[config.mk]
export PLATFORM = ihp-sg13g2
export DESIGN_NAME = bit_serial_adder
export DESIGN_NICKNAME = d
export VERILOG_FILES = /design/src/rtl/serial_add_pkg.sv /design/src/rtl/adder.sv /design/src/rtl/bit_serial_adder.sv
export SDC_FILE = /design/constraint.sdc
export NUM_CORES = 1
export LEC_CHECK = 0
export BUFFER_PORTS_ARGS = -buffer_cell sg13g2_buf_2
export CAP_MARGIN = 0
export CORE_UTILIZATION = 40
export DETAILED_ROUTE_END_ITERATION = 8
export GPL_TIMING_DRIVEN = 0
export SLEW_MARGIN = 20
export SYNTH_ARGS = -nofsm -noshare
export SYNTH_HDL_FRONTEND = slang
export SYNTH_HIERARCHICAL = 1
export SYNTH_SLANG_ARGS = --single-unit
[constraint.sdc]
create_clock -name clk -period 2.3 [get_ports clk]
set_input_delay 0.23 -clock clk [delete_from_list [all_inputs] [get_ports clk]]
set_output_delay 0.23 -clock clk [all_outputs]
set_load 0.005 [all_outputs]
[src/rtl/serial_add_pkg.sv]
// serial_add_pkg: shared FSM state type and default width for bit_serial_adder
package serial_add_pkg;
  typedef enum logic [1:0] {IDLE, RUN, DONE} sadd_state_t;
  localparam int SADD_DEFAULT_WIDTH = 8;
endpackage

[src/rtl/adder.sv]
// adder: 1-bit full-adder cell
module adder (
  input  logic a,
  input  logic b,
  input  logic ci,
  output logic S,
  output logic co
);
  assign S  = a ^ b ^ ci;
  assign co = (a & b) | (ci & (a ^ b));
endmodule

[src/rtl/bit_serial_adder.sv]
// bit_serial_adder: LSB-first serial add of two WIDTH-bit operands through one full-adder cell
// Define BIT_SERIAL_ADDER_OVF_EN to add the signed-overflow output ovf.
module bit_serial_adder
  import serial_add_pkg::*;
#(
  parameter int WIDTH = SADD_DEFAULT_WIDTH
) (
  input  logic             clk,
  input  logic             rst,
  input  logic             in_valid,
  output logic             in_ready,
  input  logic [WIDTH-1:0] a_in,
  input  logic [WIDTH-1:0] b_in,
  input  logic             cin,
  output logic             out_valid,
  input  logic             out_ready,
  output logic [WIDTH-1:0] sum_out,
`ifdef BIT_SERIAL_ADDER_OVF_EN
  output logic             ovf,
`endif
  output logic             cout_out
);
  localparam int CW = WIDTH > 1 ? $clog2(WIDTH) : 1;
  sadd_state_t state;
  logic [WIDTH-1:0] a_sh, b_sh, sum_sh;
  logic [CW-1:0] cnt;
  logic carry, s, co;
  adder u_adder (.a(a_sh[0]), .b(b_sh[0]), .ci(carry), .S(s), .co(co));
  assign in_ready  = state == IDLE;
  assign out_valid = state == DONE;
  assign sum_out   = sum_sh;
  assign cout_out  = carry;
  always_ff @(posedge clk or posedge rst) begin
    if (rst) begin
      state  <= IDLE;
      a_sh   <= '0;
      b_sh   <= '0;
      sum_sh <= '0;
      carry  <= 1'b0;
      cnt    <= '0;
    end else if (state == IDLE) begin
      if (in_valid) begin
        a_sh  <= a_in;
        b_sh  <= b_in;
        carry <= cin;
        cnt   <= CW'(WIDTH - 1);
        state <= RUN;
      end
    end else if (state == RUN) begin
      a_sh   <= a_sh >> 1;
      b_sh   <= b_sh >> 1;
      sum_sh <= WIDTH'({s, sum_sh} >> 1);
      carry  <= co;
      if (cnt == '0) state <= DONE;
      else cnt <= cnt - CW'(1);
    end else if (out_ready) begin
      state <= IDLE;
    end
  end
`ifdef BIT_SERIAL_ADDER_OVF_EN
  // On the last RUN cycle carry is the carry into the MSB
  always_ff @(posedge clk or posedge rst) begin
    if (rst) ovf <= 1'b0;
    else if (state == RUN && cnt == '0) ovf <= carry ^ co;
  end
`endif
endmodule

# Word-level counts from Yosys, hierarchy flattened
# Index checks and enable logic that the tools add are counted.
[op_classes] n_addsub=1 eq_ne=5 n_mux=18 n_bitwise=6 reduce_logical=8
[ops] op="$mux 8" count=6
[ops] op="$mux 3" count=4
[ops] op="$mux 2" count=5
[ops] op="$reduce_and 3->1" count=2
[ops] op="$ne 2x2->1 const B" count=2
[ops] op="$reduce_and 2->1" count=2
[ops] op="$logic_not 3->1" count=1
[ops] op="$mux 1" count=3
[ops] op="$ne 3x2->1 const B" count=1
[ops] op="$reduce_bool 3->1" count=1
[ops] op="$sub 3x1->3 const B" count=1
[ops] op="$and 1x1->1" count=2
[ops] op="$eq 2x1->1 const B" count=1
[ops] op="$eq 2x2->1 const B" count=1
[ops] op="$logic_not 2->1" count=1
[ops] op="$reduce_bool 2->1" count=1
[ops] op="$xor 1x1->1" count=2
[ops] op="$not 1->1" count=1
[ops] op="$or 1x1->1" count=1
[word_totals] regBits=30 input_bits=21 output_inout_bits=11 elab_cells=44

# Logic depth before layout (Yosys ltp)
# Gate-level depths: netlist of run 1.
[depth] word_depth=5 ltp_mapped=6 depth_no_buf=4

# Cells and area by module
# Netlist of run 1, hierarchy kept.
[by_module_without_submodules] mod="bit_serial_adder" n_inst=1 cells_each=108 area_each_um2=2587.2 seq_area_each_um2=1469.7
[by_module_without_submodules] mod="adder" n_inst=1 cells_each=5 area_each_um2=52.6 seq_area_each_um2=0.0

# Least setup slack after synthesis of run 1
# Ideal clock, no wire load.
[synth_path] path_kind="register to register" start="register state[1]" end="register b_sh[0]" arrival_time_ns=0.826 slack_ns=1.352 stages_incl_launch_ff=6 n_path_buf=2 synth_period_minus_slack_ns=0.948 cell_sequence="dfrbpq_1 -> buf_16 -> nor2_2 -> buf_8 -> mux2_1 -> mux2_1"
[synth_via] elab_chain_len=3 word_cells_on_any_way=6 classes_between="eq/ne (2); mux (1); reduce/logical (3)"
[synth_lines] element="start: declaration" line_no="bit_serial_adder.sv:24" rtl="sadd_state_t state;"
[synth_lines] element="start signal: assignment" line_no="bit_serial_adder.sv:35" rtl="state <= IDLE;"
[synth_lines] element="start signal: assignment" line_no="bit_serial_adder.sv:47" rtl="state <= RUN;"
[synth_lines] element="start signal: assignment" line_no="bit_serial_adder.sv:54" rtl="if (cnt == '0) state <= DONE;"
[synth_lines] element="$logic_not 2->1 (*)"
[synth_lines] element="via in_ready" line_no="bit_serial_adder.sv:11" rtl="output logic in_ready,"
[synth_lines] element="$ne 2x2->1 (no line) or $reduce_bool 2->1 (tied branches)"
[synth_lines] element="$reduce_and 2->1 (no line)"
[synth_lines] element="end signal: assignment" line_no="bit_serial_adder.sv:44" rtl="b_sh <= b_in;"
[synth_lines] element="end signal: assignment" line_no="bit_serial_adder.sv:51" rtl="b_sh <= b_sh >> 1;"
[synth_lines] element="end: declaration" line_no="bit_serial_adder.sv:25" rtl="logic [WIDTH-1:0] a_sh, b_sh, sum_sh;"
# Mark *: on every way through the listed nets, which the timed path passes. The rest lies on a longest branch.
# A chain may end at the register's enable or synchronous reset.

# Worst setup path after layout of run 1
[layout_path] start="register state[1]" end="output in_ready"
[layout_via] elab_chain_len=1
[layout_lines] element="$logic_not 2->1" line_no="bit_serial_adder.sv:29" rtl="assign in_ready = state == IDLE;"
[layout_lines] element="end: declaration" line_no="bit_serial_adder.sv:11"
# No other way between the ends.

==> results summary, run 1 <==
TritonCTS built the clock tree. The total global routing track utilization came out at 4.89%. The worst setup path is captured at an output port. The worst hold path terminates at state[1]$_DFFE_PP0P_. The startpoint type of the worst setup path is a register.

Among all flip-flop cells after synthesis, the most frequent one is sg13g2_dfrbpq_1. The final count of hold timing violations is 0. In this run the critical register-to-register path is launched from state[1]$_DFFE_PP0P_. The number of violations reported at the end of detailed-routing iteration 0 is 54. The per-instance average area after synthesis came out at 23.4 um2.

The first-pass detailed-route iteration total is 4. The number of nets handed over by synthesis was 134. The total of fill cells in the finished design came out at 380. The area growth from synthesis to final layout came out at 18.8%.

The finished cells cover 3140 um2. The number of vias per cell after detailed routing came out at 5.93. The power per cell area came out at 725 nW/um2. The number of distinct library cells after synthesis is 20. In this run the worst path has a maximum fanout of 8. The via count is 978. The number of cells on the worst reg-to-reg path came out at 8.

The setup fix buffers added after clock tree synthesis is 0. The proportion of synthesized chip area in sequential cells came out at 55.7%. Of the cells placed in the final design, the portion with a size suffix greater than 1 is 32.1%.

The placed wire-length estimate is 3330 um. The worst-case register-to-register setup slack came out at 870 ps. Dividing the detail-routed wire length by the instance count gives 26.5 um. The worst endpoint required time is 2070 ps. The flow inserted 0 tap cells. The routed wire length came out at 4370 um. The antenna cell count came out at 0. Entering global routing, the biggest net connects 9 pins. The core region is 6400 um2.

The total of max-cap violations came out at 0. The routability-driven placement congestion ratio is 0.505. The die is 116 um tall. The setup TNS after final layout is 0 ps. The die covers 13500 um2.

The initial core utilization is 41.2%. The number of antenna violations at the first check in global routing is 0. The part of the cycle the worst path needs came out at 67.4%. After floorplanning, the core was divided into 21 placement rows. In the post-synthesis netlist, the biggest area contributors are sg13g2_dfrbpq_1 (56%), sg13g2_mux2_1 (22%), sg13g2_mux2_2 (4.5%). The global-route wire length before repair came out at 7160 um. The number of storage elements in the synthesis netlist came out at 30. The top-level port count is 32. The global route total overflow came out at 0. Of all cell types, the one taking the most synthesized area is sg13g2_dfrbpq_1. After detailed routing, the number of remaining DRC violations is 0. The total clock buffers created by CTS is 9.

The critical path is of the reg -> out type. The reported leakage power is 220 nW. By instance count, the leading cell after synthesis is sg13g2_mux2_1. The flow ran to the end, and the final reports show no timing, DRC or antenna violations.

The remaining antenna violation count is 0. The worst-case headroom to the max-slew limit came out at 90.5%. The transition time at the pin with the least slew margin is 237 ps. The endpoint identified for the worst register-to-register timing path is b_sh[6]$_DFFE_PP0P_. The via count of the first global-routing pass came out at 1100.

Counting instances in the post-synthesis netlist gives the leading cell types as sg13g2_mux2_1 (32), sg13g2_dfrbpq_1 (30), sg13g2_o21ai_1 (9), sg13g2_mux2_2 (6), sg13g2_nor2_1 (5). The clock latency reported for the late side of the worst-skew pair came out at 210 ps. The post-synthesis cell count came out at 113. The quantity of gates resized following cts is 0. The buffer type at the clock tree root is sg13g2_buf_4. The horizontal die dimension is 116 um.

Setup violations remaining at the end of the flow were counted as 0. The clock drives 30 sinks. The largest clock skew in the final design is 2.62 ps. In this run the worst hold path is classified as in -> reg. The cts-stage hold buffer count is 0. The number of warnings reported in the yosys synthesis log came out at 4.

The count of input and output buffers is 31. The area share of the leading cell type in the synthesized netlist is 55.7%. In this run the number of H-tree levels came out at 3. The maximum vdd drop is 5720 uV. The max-fanout violation count is 0. The smallest clock period supported by the final layout is computed as 1550 ps. The data arrival at the endpoint of the critical path is 1320 ps. The maximum clock path buffer count is 2.

The achievable clock frequency came out at 645 MHz. The instance count along the most critical hold path is 3. The final-report max-slew violation count came out at 0. The net count of the finished layout is 186. The worst hold path startpoint is out_ready. The post-synthesis instance area came out at 2640 um2. The clock-pin slew reported for the worst setup and hold paths after clock tree synthesis came out at 40 ps. The post-placement cell area came out at 2990 um2. Setup repair after global routing left no endpoint under its margin.
stage by stage:
stage | total power, W | setup slack, ps | cells | util [%] | hold slack [ps]
after floorplan | 0.00180 | 1340 | 113 | - | 277
after global placement | 0.00196 | 1080 | 144 | 45.6 | 295
after detailed placement | 0.00202 | 848 | 154 | 46.8 | 311
after CTS | 0.00229 | 700 | 165 | 49.0 | 208
after global routing | 0.00241 | 616 | 165 | 49.0 | 205
final | 0.00227 | 749 | 165 | 49.0 | 210
routing by layer:
layer | track usage, % | wire (um)
Metal2 | 13.1 | 2490
Metal3 | 7.26 | 1860
Metal4 | 0 | 16
Metal5 | 0 | 0
state kept, by name (all words and copies together) (netlist names):
register  flops
cnt           3
sum_out       8
a_sh          8
state         2
b_sh          8
cout_out      1
worst max-delay path by stage:
stage / cells after the start / to / slack (ps) / from
after floorplan: 1 / a_sh[0]$_DFFE_PP0P_ / 1340 / rst
after global placement: 2 / a_sh[4]$_DFFE_PP0P_ / 1080 / rst
after detailed placement: 7 / b_sh[1]$_DFFE_PP0P_ / 850 / state[1]$_DFFE_PP0P_
after CTS: 6 / in_ready / 700 / state[1]$_DFFE_PP0P_
after global routing: 6 / in_ready / 620 / state[1]$_DFFE_PP0P_
final: 6 / in_ready / 750 / state[1]$_DFFE_PP0P_
worst max-delay path: stages, from the launching register on:
cell	delay (ps)
sg13g2_dfrbpq_1	200
sg13g2_buf_16	90
sg13g2_buf_1	130
sg13g2_nor2_2	220
sg13g2_buf_8	130
sg13g2_buf_1	190
sg13g2_buf_2	140
cell type report:
| class | count | area (um2) | area share (%) |
|---|---|---|---|
| inverters | 4 | 21.8 | 0.694 |
| plain buffers | 6 | 122 | 3.88 |
| repair buffers | 41 | 354 | 11.3 |
| flip-flops and latches | 30 | 1470 | 46.9 |
| multi-input cells | 73 | 1030 | 32.8 |
| clock buffers | 9 | 131 | 4.17 |
| clock inverters | 2 | 10.9 | 0.347 |
cell usage in the layout, fill, tap and decap left out:
| master | instances |
|---|---|
| sg13g2_buf_2 | 32 |
| sg13g2_mux2_1 | 32 |
| sg13g2_dfrbpq_1 | 30 |
| sg13g2_buf_4 | 12 |
| sg13g2_buf_1 | 10 |
| sg13g2_o21ai_1 | 9 |
| sg13g2_inv_1 | 6 |
| sg13g2_mux2_2 | 6 |
| sg13g2_nor2_1 | 5 |
| sg13g2_nor2b_1 | 4 |
| sg13g2_a22oi_1 | 4 |
| sg13g2_nand2_1 | 3 |
| sg13g2_nand2b_1 | 2 |
| sg13g2_a21oi_1 | 2 |
| sg13g2_xnor2_1 | 2 |
| sg13g2_buf_16 | 1 |
| sg13g2_nand3b_1 | 1 |
| sg13g2_nor2_2 | 1 |
| sg13g2_buf_8 | 1 |
| sg13g2_or2_1 | 1 |
| sg13g2_and2_1 | 1 |
power breakdown:
part,total (W),switching (W),internal [W]
clock,0.000264,0.000119,0.000145
sequential,0.00118,0.000112,0.00107
combinational,0.000830,0.000292,0.000538
cell families (layout without fill, tap and decap cells):
kind of cell	Yosys count	after routing	share of synthesized area [%]
buf+inv	10	62	5.43
xor+xnor	2	2	1.10
flops	30	30	55.7
mux	38	38	26.5
compound gates	15	15	5.42
simple gates	18	18	5.84
Note: power is estimated with default switching activity, not from simulation.
==> inputs of run 2 (changes only) <==
--- a/config.mk
+++ b/config.mk
@@ -5,6 +5,7 @@
 export SDC_FILE = /design/constraint.sdc
 export NUM_CORES = 1
 export LEC_CHECK = 0
+export ABC_AREA = 1
 export BUFFER_PORTS_ARGS = -buffer_cell sg13g2_buf_2
 export CAP_MARGIN = 0
 export CORE_UTILIZATION = 40
==> constraint.sdc (replaced) <==
create_clock -name clk -period 1.5 [get_ports clk]
set_input_delay 0.15 -clock clk [delete_from_list [all_inputs] [get_ports clk]]
set_output_delay 0.15 -clock clk [all_outputs]
set_load 0.005 [all_outputs]
==> run 2 against run 1 <==
Clock-buffer cell count unchanged. Clock power up 58%. Via count up 22%. Hold slack worse by 110 ps. Core utilization up 0.83 points. Sequential cell count unchanged. Register-to-register slack worse by 510 ps. Synthesized area up 4.3%. Routed wire length up 13%. Critical path type unchanged. Largest cell class unchanged. Highest routed layer unchanged.
==> results summary, run 2 <==
The reported leakage power came out at 223 nW (was 220 nW). The final total power came out at 0.00345 W (was 0.00227 W). The proportion of synthesized chip area in sequential cells is 53.4% (was 55.7%). The global-route wire length before repair came to 8040 um (was 7160 um). The area growth from synthesis to final layout is 18.5% (was 18.8%).

The post-layout instance area came out at 3260 um2 (was 3140 um2). The buffer type at the clock tree root is sg13g2_buf_4 (unchanged). The overall die height came out at 118 um (was 116 um). The post-placement cell count is 203 (was 154).

The worst hold path startpoint is a_in[7] (was out_ready). The number of placement rows is 21 (unchanged). The antenna cell count came out at 0 (unchanged). The count of H-tree levels built during CTS is 3 (unchanged). The tap cell count came out at 0 (unchanged). Unrepaired setup endpoints after global routing: false (unchanged). The total nets after synthesis is 181 (was 134).

The pin count of the biggest net entering global routing was 9 (unchanged). The clock latency reported for the late side of the worst-skew pair is 210 ps (about the same). The final-report max-slew violation count came out at 0 (unchanged). The library cell used most frequently in the layout, excluding fill and tap cells, is sg13g2_o21ai_1. The routability-driven placement congestion ratio is 0.486 (was 0.505). Status: finished, final reports clean (unchanged). The worst reg2reg path startpoint is state[0]$_DFFE_PP0P_ (was state[1]$_DFFE_PP0P_).

The main flop type after synthesis is sg13g2_dfrbpq_1 (unchanged). The library cell with the largest summed area after synthesis was sg13g2_dfrbpq_1 (unchanged). The shortest clock period the worst path allows after layout is 1240 ps.

The per-instance average area after synthesis is 17.2 um2 (was 23.4 um2). The minimum hold slack came out at 104 ps (was 210 ps). The total number of nets in the final design came out at 235 (was 186).

The quantity of gates resized following cts came out at 0 (unchanged). The clock-pin slew reported for the worst setup and hold paths after clock tree synthesis came out at 40 ps (about the same). The number of warnings reported in the yosys synthesis log was 4 (unchanged). The startpoint type of the worst setup path was a register (unchanged). The post-layout instance count excluding filler cells is 214 (was 165). The number of vias per cell after detailed routing came to 5.57 (was 5.93). The routed length per instance came out at 23.1 um (was 26.5 um). The peak fanout along the critical path is 8 (unchanged).

The remaining antenna violation count came to 0 (unchanged). The die footprint is 13900 um2 (was 13500 um2). The max-fanout violation count is 0 (unchanged).

The via count of the first global-routing pass came out at 1281 (was 1100). The critical path class was reg -> out (unchanged). The global route total overflow came out at 0 (unchanged). The number of violations reported at the end of detailed-routing iteration 0 came to 59 (was 54). Most used cells in the layout excluding fill and tap cells: sg13g2_o21ai_1 (36), sg13g2_buf_2 (34), sg13g2_nand2_1 (33) (was sg13g2_buf_2 (32), sg13g2_mux2_1 (32), sg13g2_dfrbpq_1 (30)). The cts-stage hold buffer count came out at 0 (unchanged).

The largest clock skew in the final design came to 4.23 ps (was 2.62 ps). The data arrival at the endpoint of the critical path is 1090 ps (was 1320 ps). The number of antenna violations at the first check in global routing is 0 (unchanged).

Cell types occupying the most area after synthesis: sg13g2_dfrbpq_1 (53%), sg13g2_o21ai_1 (12%), sg13g2_nand2_1 (8.7%) (was sg13g2_dfrbpq_1 (56%), sg13g2_mux2_1 (22%), sg13g2_mux2_2 (4.5%)). The first-pass detailed-route iteration total was 4 (unchanged). The number of storage elements in the synthesis netlist came out at 30 (unchanged). The capture endpoint of the worst hold path was a_sh[7]$_DFFE_PP0P_ (was state[1]$_DFFE_PP0P_). The number of cells on the worst reg-to-reg path is 6 (was 8). The routed wire length is 4940 um (was 4370 um). The via count came to 1193 (was 978). The area share of the leading cell type in the synthesized netlist was 53.4% (was 55.7%). The transition time at the pin with the least slew margin came out at 250 ps (was 237 ps). The final count of hold timing violations is 0 (unchanged). The top-level port count is 32 (unchanged). The count of input and output buffers came out at 31 (unchanged). The number of distinct library cells after synthesis came out at 19 (was 20). The DRC violation count after routing is 0 (unchanged). The worst-case headroom to the max-slew limit is 90.0% (was 90.5%). The worst endpoint required time came out at 1350 ps (was 2070 ps). The maximum clock path buffer count came to 2 (unchanged). The post-placement cell area came out at 3120 um2 (was 2990 um2). The capturing point of the worst reg2reg path is b_sh[6]$_DFFE_PP0P_ (unchanged). The part of the cycle the worst path needs came out at 82.5%. The TritonCTS clock tree is built (unchanged). The setup TNS after final layout came out at 0 ps (unchanged).

The proportion of layout cells with a drive suffix above 1 is 31.3% (was 32.1%). The post-synthesis cell count was 160 (was 113). The maximum vdd drop came out at 8070 uV (was 5720 uV). The most frequent cell after synthesis is sg13g2_o21ai_1 (was sg13g2_mux2_1). The post-synthesis instance area came out at 2750 um2 (was 2640 um2).

The total global routing track utilization is 5.39% (was 4.89%). The path category of the worst min-delay check is in -> reg (unchanged). The power per cell area came out at 1060 nW/um2 (was 725 nW/um2). The horizontal die dimension was 118 um (was 116 um). The initial core utilization is 42.0% (was 41.2%). The clock sink count came to 30 (unchanged). Cell types with the highest counts after synthesis: sg13g2_o21ai_1 (36), sg13g2_nand2_1 (33), sg13g2_dfrbpq_1 (30), sg13g2_nand2b_2 (14), sg13g2_inv_1 (11) (was sg13g2_mux2_1 (32), sg13g2_dfrbpq_1 (30), sg13g2_o21ai_1 (9), sg13g2_mux2_2 (6), sg13g2_nor2_1 (5)). The total of max-cap violations is 0 (unchanged). The setup fix buffers added after clock tree synthesis was 0 (unchanged).

The floorplan core area is 6550 um2 (was 6400 um2). The final count of negative-setup-slack endpoints is 0 (unchanged). The worst-case register-to-register setup slack came out at 360 ps (was 870 ps).

The total clock buffers created by CTS is 9 (unchanged). The instance count along the most critical hold path is 3 (unchanged). The achievable clock frequency is 808 MHz. The placed wire-length estimate is 3870 um (was 3330 um).

The type of element capturing the critical path is an output port (unchanged).
## run 2: cells by family after synthesis
kind of cell / count (synthesis) / synth area share [%]
AND/OR/NAND/NOR: 63 / 21.5
multiplexers: 8 / 5.27
XOR/XNOR: 1 / 0.527
buffers and inverters: 20 / 6.79
AO/OA/AOI/OAI: 38 / 12.5
flip-flops: 30 / 53.4
## run 2: final cells by class
cell class | count | area [um2]
Fill cell | 392 | 3290
Sequential cell | 30 | 1470
Multi-Input combinational cell | 110 | 1100
Timing Repair Buffer | 43 | 368
Clock buffer | 9 | 131
Buffer | 8 | 120
Inverter | 12 | 67.1
Clock inverter | 2 | 10.9
## run 2: worst max-delay path, stage by stage (launching register included)
cell	delay, ps
sg13g2_dfrbpq_1	220
sg13g2_nor2_2	220
sg13g2_buf_8	140
sg13g2_buf_1	170
sg13g2_buf_2	130
## run 2: worst max path at each step
stage                         startpoint                   to  slack [ps]
floorplan                            rst  a_sh[0]$_DFFE_PP0P_         620
global placement                     rst  b_sh[4]$_DFFE_PP0P_         360
detailed placement  state[0]$_DFFE_PP0P_  b_sh[6]$_DFFE_PP0P_         360
CTS                 state[0]$_DFFE_PP0P_             in_ready         240
global route        state[0]$_DFFE_PP0P_             in_ready         170
finish              state[0]$_DFFE_PP0P_             in_ready         260
## run 2: power breakdown
group / internal, W / switching [W]
sequential: 0.00165 / 0.000173
clock: 0.000223 / 0.000193
combinational: 0.000589 / 0.000620
## run 2: through the flow
stage               worst slack (ps)  util [%]
global route                     169      49.8
detailed placement               361      47.6
CTS                              243      49.8
finish                           263      49.8
global placement                 359      46.3
floorplan                        624         -
## run 2: metal layers
metal	vias to the layer above	track usage [%]	routed length, um
Metal1	655	-	-
Metal2	526	14.5	2920
Metal3	12	7.92	1990
Metal4	0	0	34
Metal5	-	0	0
==> inputs of run 3 (changes only) <==
==> constraint.sdc (replaced) <==
create_clock -name clk -period 1.25 [get_ports clk]
set_input_delay 0.125 -clock clk [delete_from_list [all_inputs] [get_ports clk]]
set_output_delay 0.125 -clock clk [all_outputs]
set_load 0.005 [all_outputs]
==> run 3 against run 2 <==
Sequential power grew 20%. Clock-buffer cell count unchanged. Sequential cell count stayed put. Core utilization increased by 0.44 points. Non-clock buffer count grew 4. Clock power increased by 19%. Cell area increased by 0.89%. Via count rose by 1.8%. Critical endpoint unchanged. Highest routed layer unchanged.
==> results summary, run 3 (synthesized netlist as in run 2, its figures left out) <==
The post-placement cell area was 3120 um2 (unchanged). The capturing point of the worst reg2reg path is b_sh[0]$_DFFE_PP0P_ (was b_sh[6]$_DFFE_PP0P_). The routed length per instance is 23.0 um (was 23.1 um). The pin count of the biggest net entering global routing came to 9 (unchanged). The type of element capturing the critical path is an output port (unchanged). The number of placement rows is 21 (unchanged). The number of violations reported at the end of detailed-routing iteration 0 came out at 76 (was 59). The largest clock skew in the final design is 4.30 ps (was 4.23 ps). The cts-stage hold buffer count is 0 (unchanged).

The via count of the first global-routing pass came out at 1281 (unchanged). The worst reg2reg path startpoint is state[0]$_DFFE_PP0P_ (unchanged). The total number of nets in the final design came out at 239 (was 235). The max-fanout violation count is 0 (unchanged). The peak fanout along the critical path is 8 (unchanged). Most used cells in the layout excluding fill and tap cells: sg13g2_o21ai_1 (36), sg13g2_buf_2 (34), sg13g2_nand2_1 (33) (unchanged).

The total of fill cells in the finished design was 394 (was 392). The clock-pin slew reported for the worst setup and hold paths after clock tree synthesis came out at 40 ps (about the same). The floorplan core area came out at 6550 um2 (unchanged).

The final total power is 0.00417 W (was 0.00345 W). The die footprint came out at 13900 um2 (unchanged). The count of input and output buffers is 31 (unchanged). The DRC violation count after routing came out at 0 (unchanged). The worst-case register-to-register setup slack is 120 ps (was 360 ps). The clock sink count came out at 30 (unchanged). The reported leakage power came out at 220 nW (was 223 nW).

The number of cells on the worst reg-to-reg path is 7 (was 6). The TritonCTS clock tree is built (unchanged). The clock latency reported for the late side of the worst-skew pair came out at 210 ps (about the same).

The transition time at the pin with the least slew margin is 253 ps (was 250 ps). The proportion of layout cells with a drive suffix above 1 came to 30.7% (was 31.3%). The placed wire-length estimate came to 3870 um (unchanged).

The total global routing track utilization is 5.39% (unchanged). The critical path class is reg -> out (unchanged). The remaining antenna violation count is 0 (unchanged). The worst endpoint required time is 1120 ps (was 1350 ps). The horizontal die dimension is 118 um (unchanged). The routability-driven placement congestion ratio came to 0.486 (unchanged). The achievable clock frequency is 867 MHz. The worst-case headroom to the max-slew limit came out at 89.9% (was 90.0%). The number of vias per cell after detailed routing came to 5.57 (about the same).

The core utilization of the finished layout came out at 50.2% (was 49.8%). The top-level port count came out at 32 (unchanged). The startpoint type of the worst setup path is a register (unchanged). The overall die height came to 118 um (unchanged). The setup fix buffers added after clock tree synthesis is 0 (unchanged).

The final-report max-slew violation count is 0 (unchanged). The total clock buffers created by CTS came out at 9 (unchanged). The post-layout instance area is 3290 um2 (was 3260 um2). Status: finished, final reports clean (unchanged). The final count of negative-setup-slack endpoints came out at 0 (unchanged). The global-route wire length before repair came out at 8040 um (unchanged). The instance count along the most critical hold path is 3 (unchanged). The tap cell count is 0 (unchanged). The routed wire length was 5010 um (was 4940 um). The maximum vdd drop is 8480 uV (was 8070 uV). The power per cell area came out at 1270 nW/um2 (was 1060 nW/um2). The buffer type at the clock tree root is sg13g2_buf_4 (unchanged). The initial core utilization is 42.0% (unchanged). Unrepaired setup endpoints after global routing: false (unchanged). The count of H-tree levels built during CTS came out at 3 (unchanged).

The quantity of gates resized following cts came to 0 (unchanged). The area growth from synthesis to final layout came to 19.6% (was 18.5%). The data arrival at the endpoint of the critical path came out at 1030 ps (was 1090 ps).

The most common library cell in the layout ignoring fill and taps is sg13g2_o21ai_1 (unchanged). The via count came to 1215 (was 1193). The final count of hold timing violations is 0 (unchanged). The global route total overflow is 0 (unchanged). The setup TNS after final layout came to 0 ps (unchanged).

The worst hold path startpoint is a_in[7] (unchanged). The path category of the worst min-delay check is in -> reg (unchanged). The part of the cycle the worst path needs is 92.3%. The capture endpoint of the worst hold path is a_sh[7]$_DFFE_PP0P_ (unchanged). The antenna cell count came to 0 (unchanged). The shortest clock period the worst path allows after layout is 1150 ps. The total of max-cap violations is 0 (unchanged). The number of antenna violations at the first check in global routing is 0 (unchanged).

The maximum clock path buffer count is 2 (unchanged). The first-pass detailed-route iteration total is 4 (unchanged).
==> run 3: metrics by stage <==
| step | setup WS (ps) | hold WS, ps | instances |
|---|---|---|---|
| 2_1_floorplan | 399 | 235 | 160 |
| 3_3_place_gp | 134 | 279 | 191 |
| 3_5_place_dp | 111 | 283 | 203 |
| 4_1_cts | 17.8 | 70.4 | 214 |
| 5_1_grt | 12.4 | 64.0 | 218 |
| 6_report | 96.0 | 80.7 | 218 |
==> run 3: layout make-up <==
type / count / area [um2] / area share (%)
sequential: 30 / 1470 / 44.6
multi-input combinational: 110 / 1100 / 33.3
timing repair buffer: 47 / 397 / 12.1
clock buffer: 9 / 131 / 3.97
buffer: 8 / 120 / 3.64
inverter: 12 / 67.1 / 2.04
clock inverter: 2 / 10.9 / 0.331
==> run 3: critical path, stage by stage, from the launching register on <==
cell and delay [ps]:
sg13g2_dfrbpq_1 220, sg13g2_nor2_2 180, sg13g2_buf_8 130, sg13g2_buf_1 170, sg13g2_buf_2 130
==> run 3: layer usage <==
layer,routed length (um),GRT usage [%],share of wire [%],vias up
Metal1,-,-,-,665
Metal2,2940,14.5,59,532
Metal3,1990,7.92,40,18
Metal4,67,0,1.3,0
Metal5,0,0,0,-
==> run 3: worst max path at each step <==
stage                               from                   to
global placement                     rst  b_sh[4]$_DFFE_PP0P_
global route        state[0]$_DFFE_PP0P_             in_ready
detailed placement  state[0]$_DFFE_PP0P_  b_sh[6]$_DFFE_PP0P_
finish              state[0]$_DFFE_PP0P_             in_ready
CTS                 state[0]$_DFFE_PP0P_             in_ready
floorplan                            rst  a_sh[0]$_DFFE_PP0P_
==> run 3: report_power, final <==
group / total (W) / switching [W] / internal [W]
sequential: 0.00219 / 0.000209 / 0.00198
combinational: 0.00149 / 0.000760 / 0.000727
clock: 0.000497 / 0.000229 / 0.000267
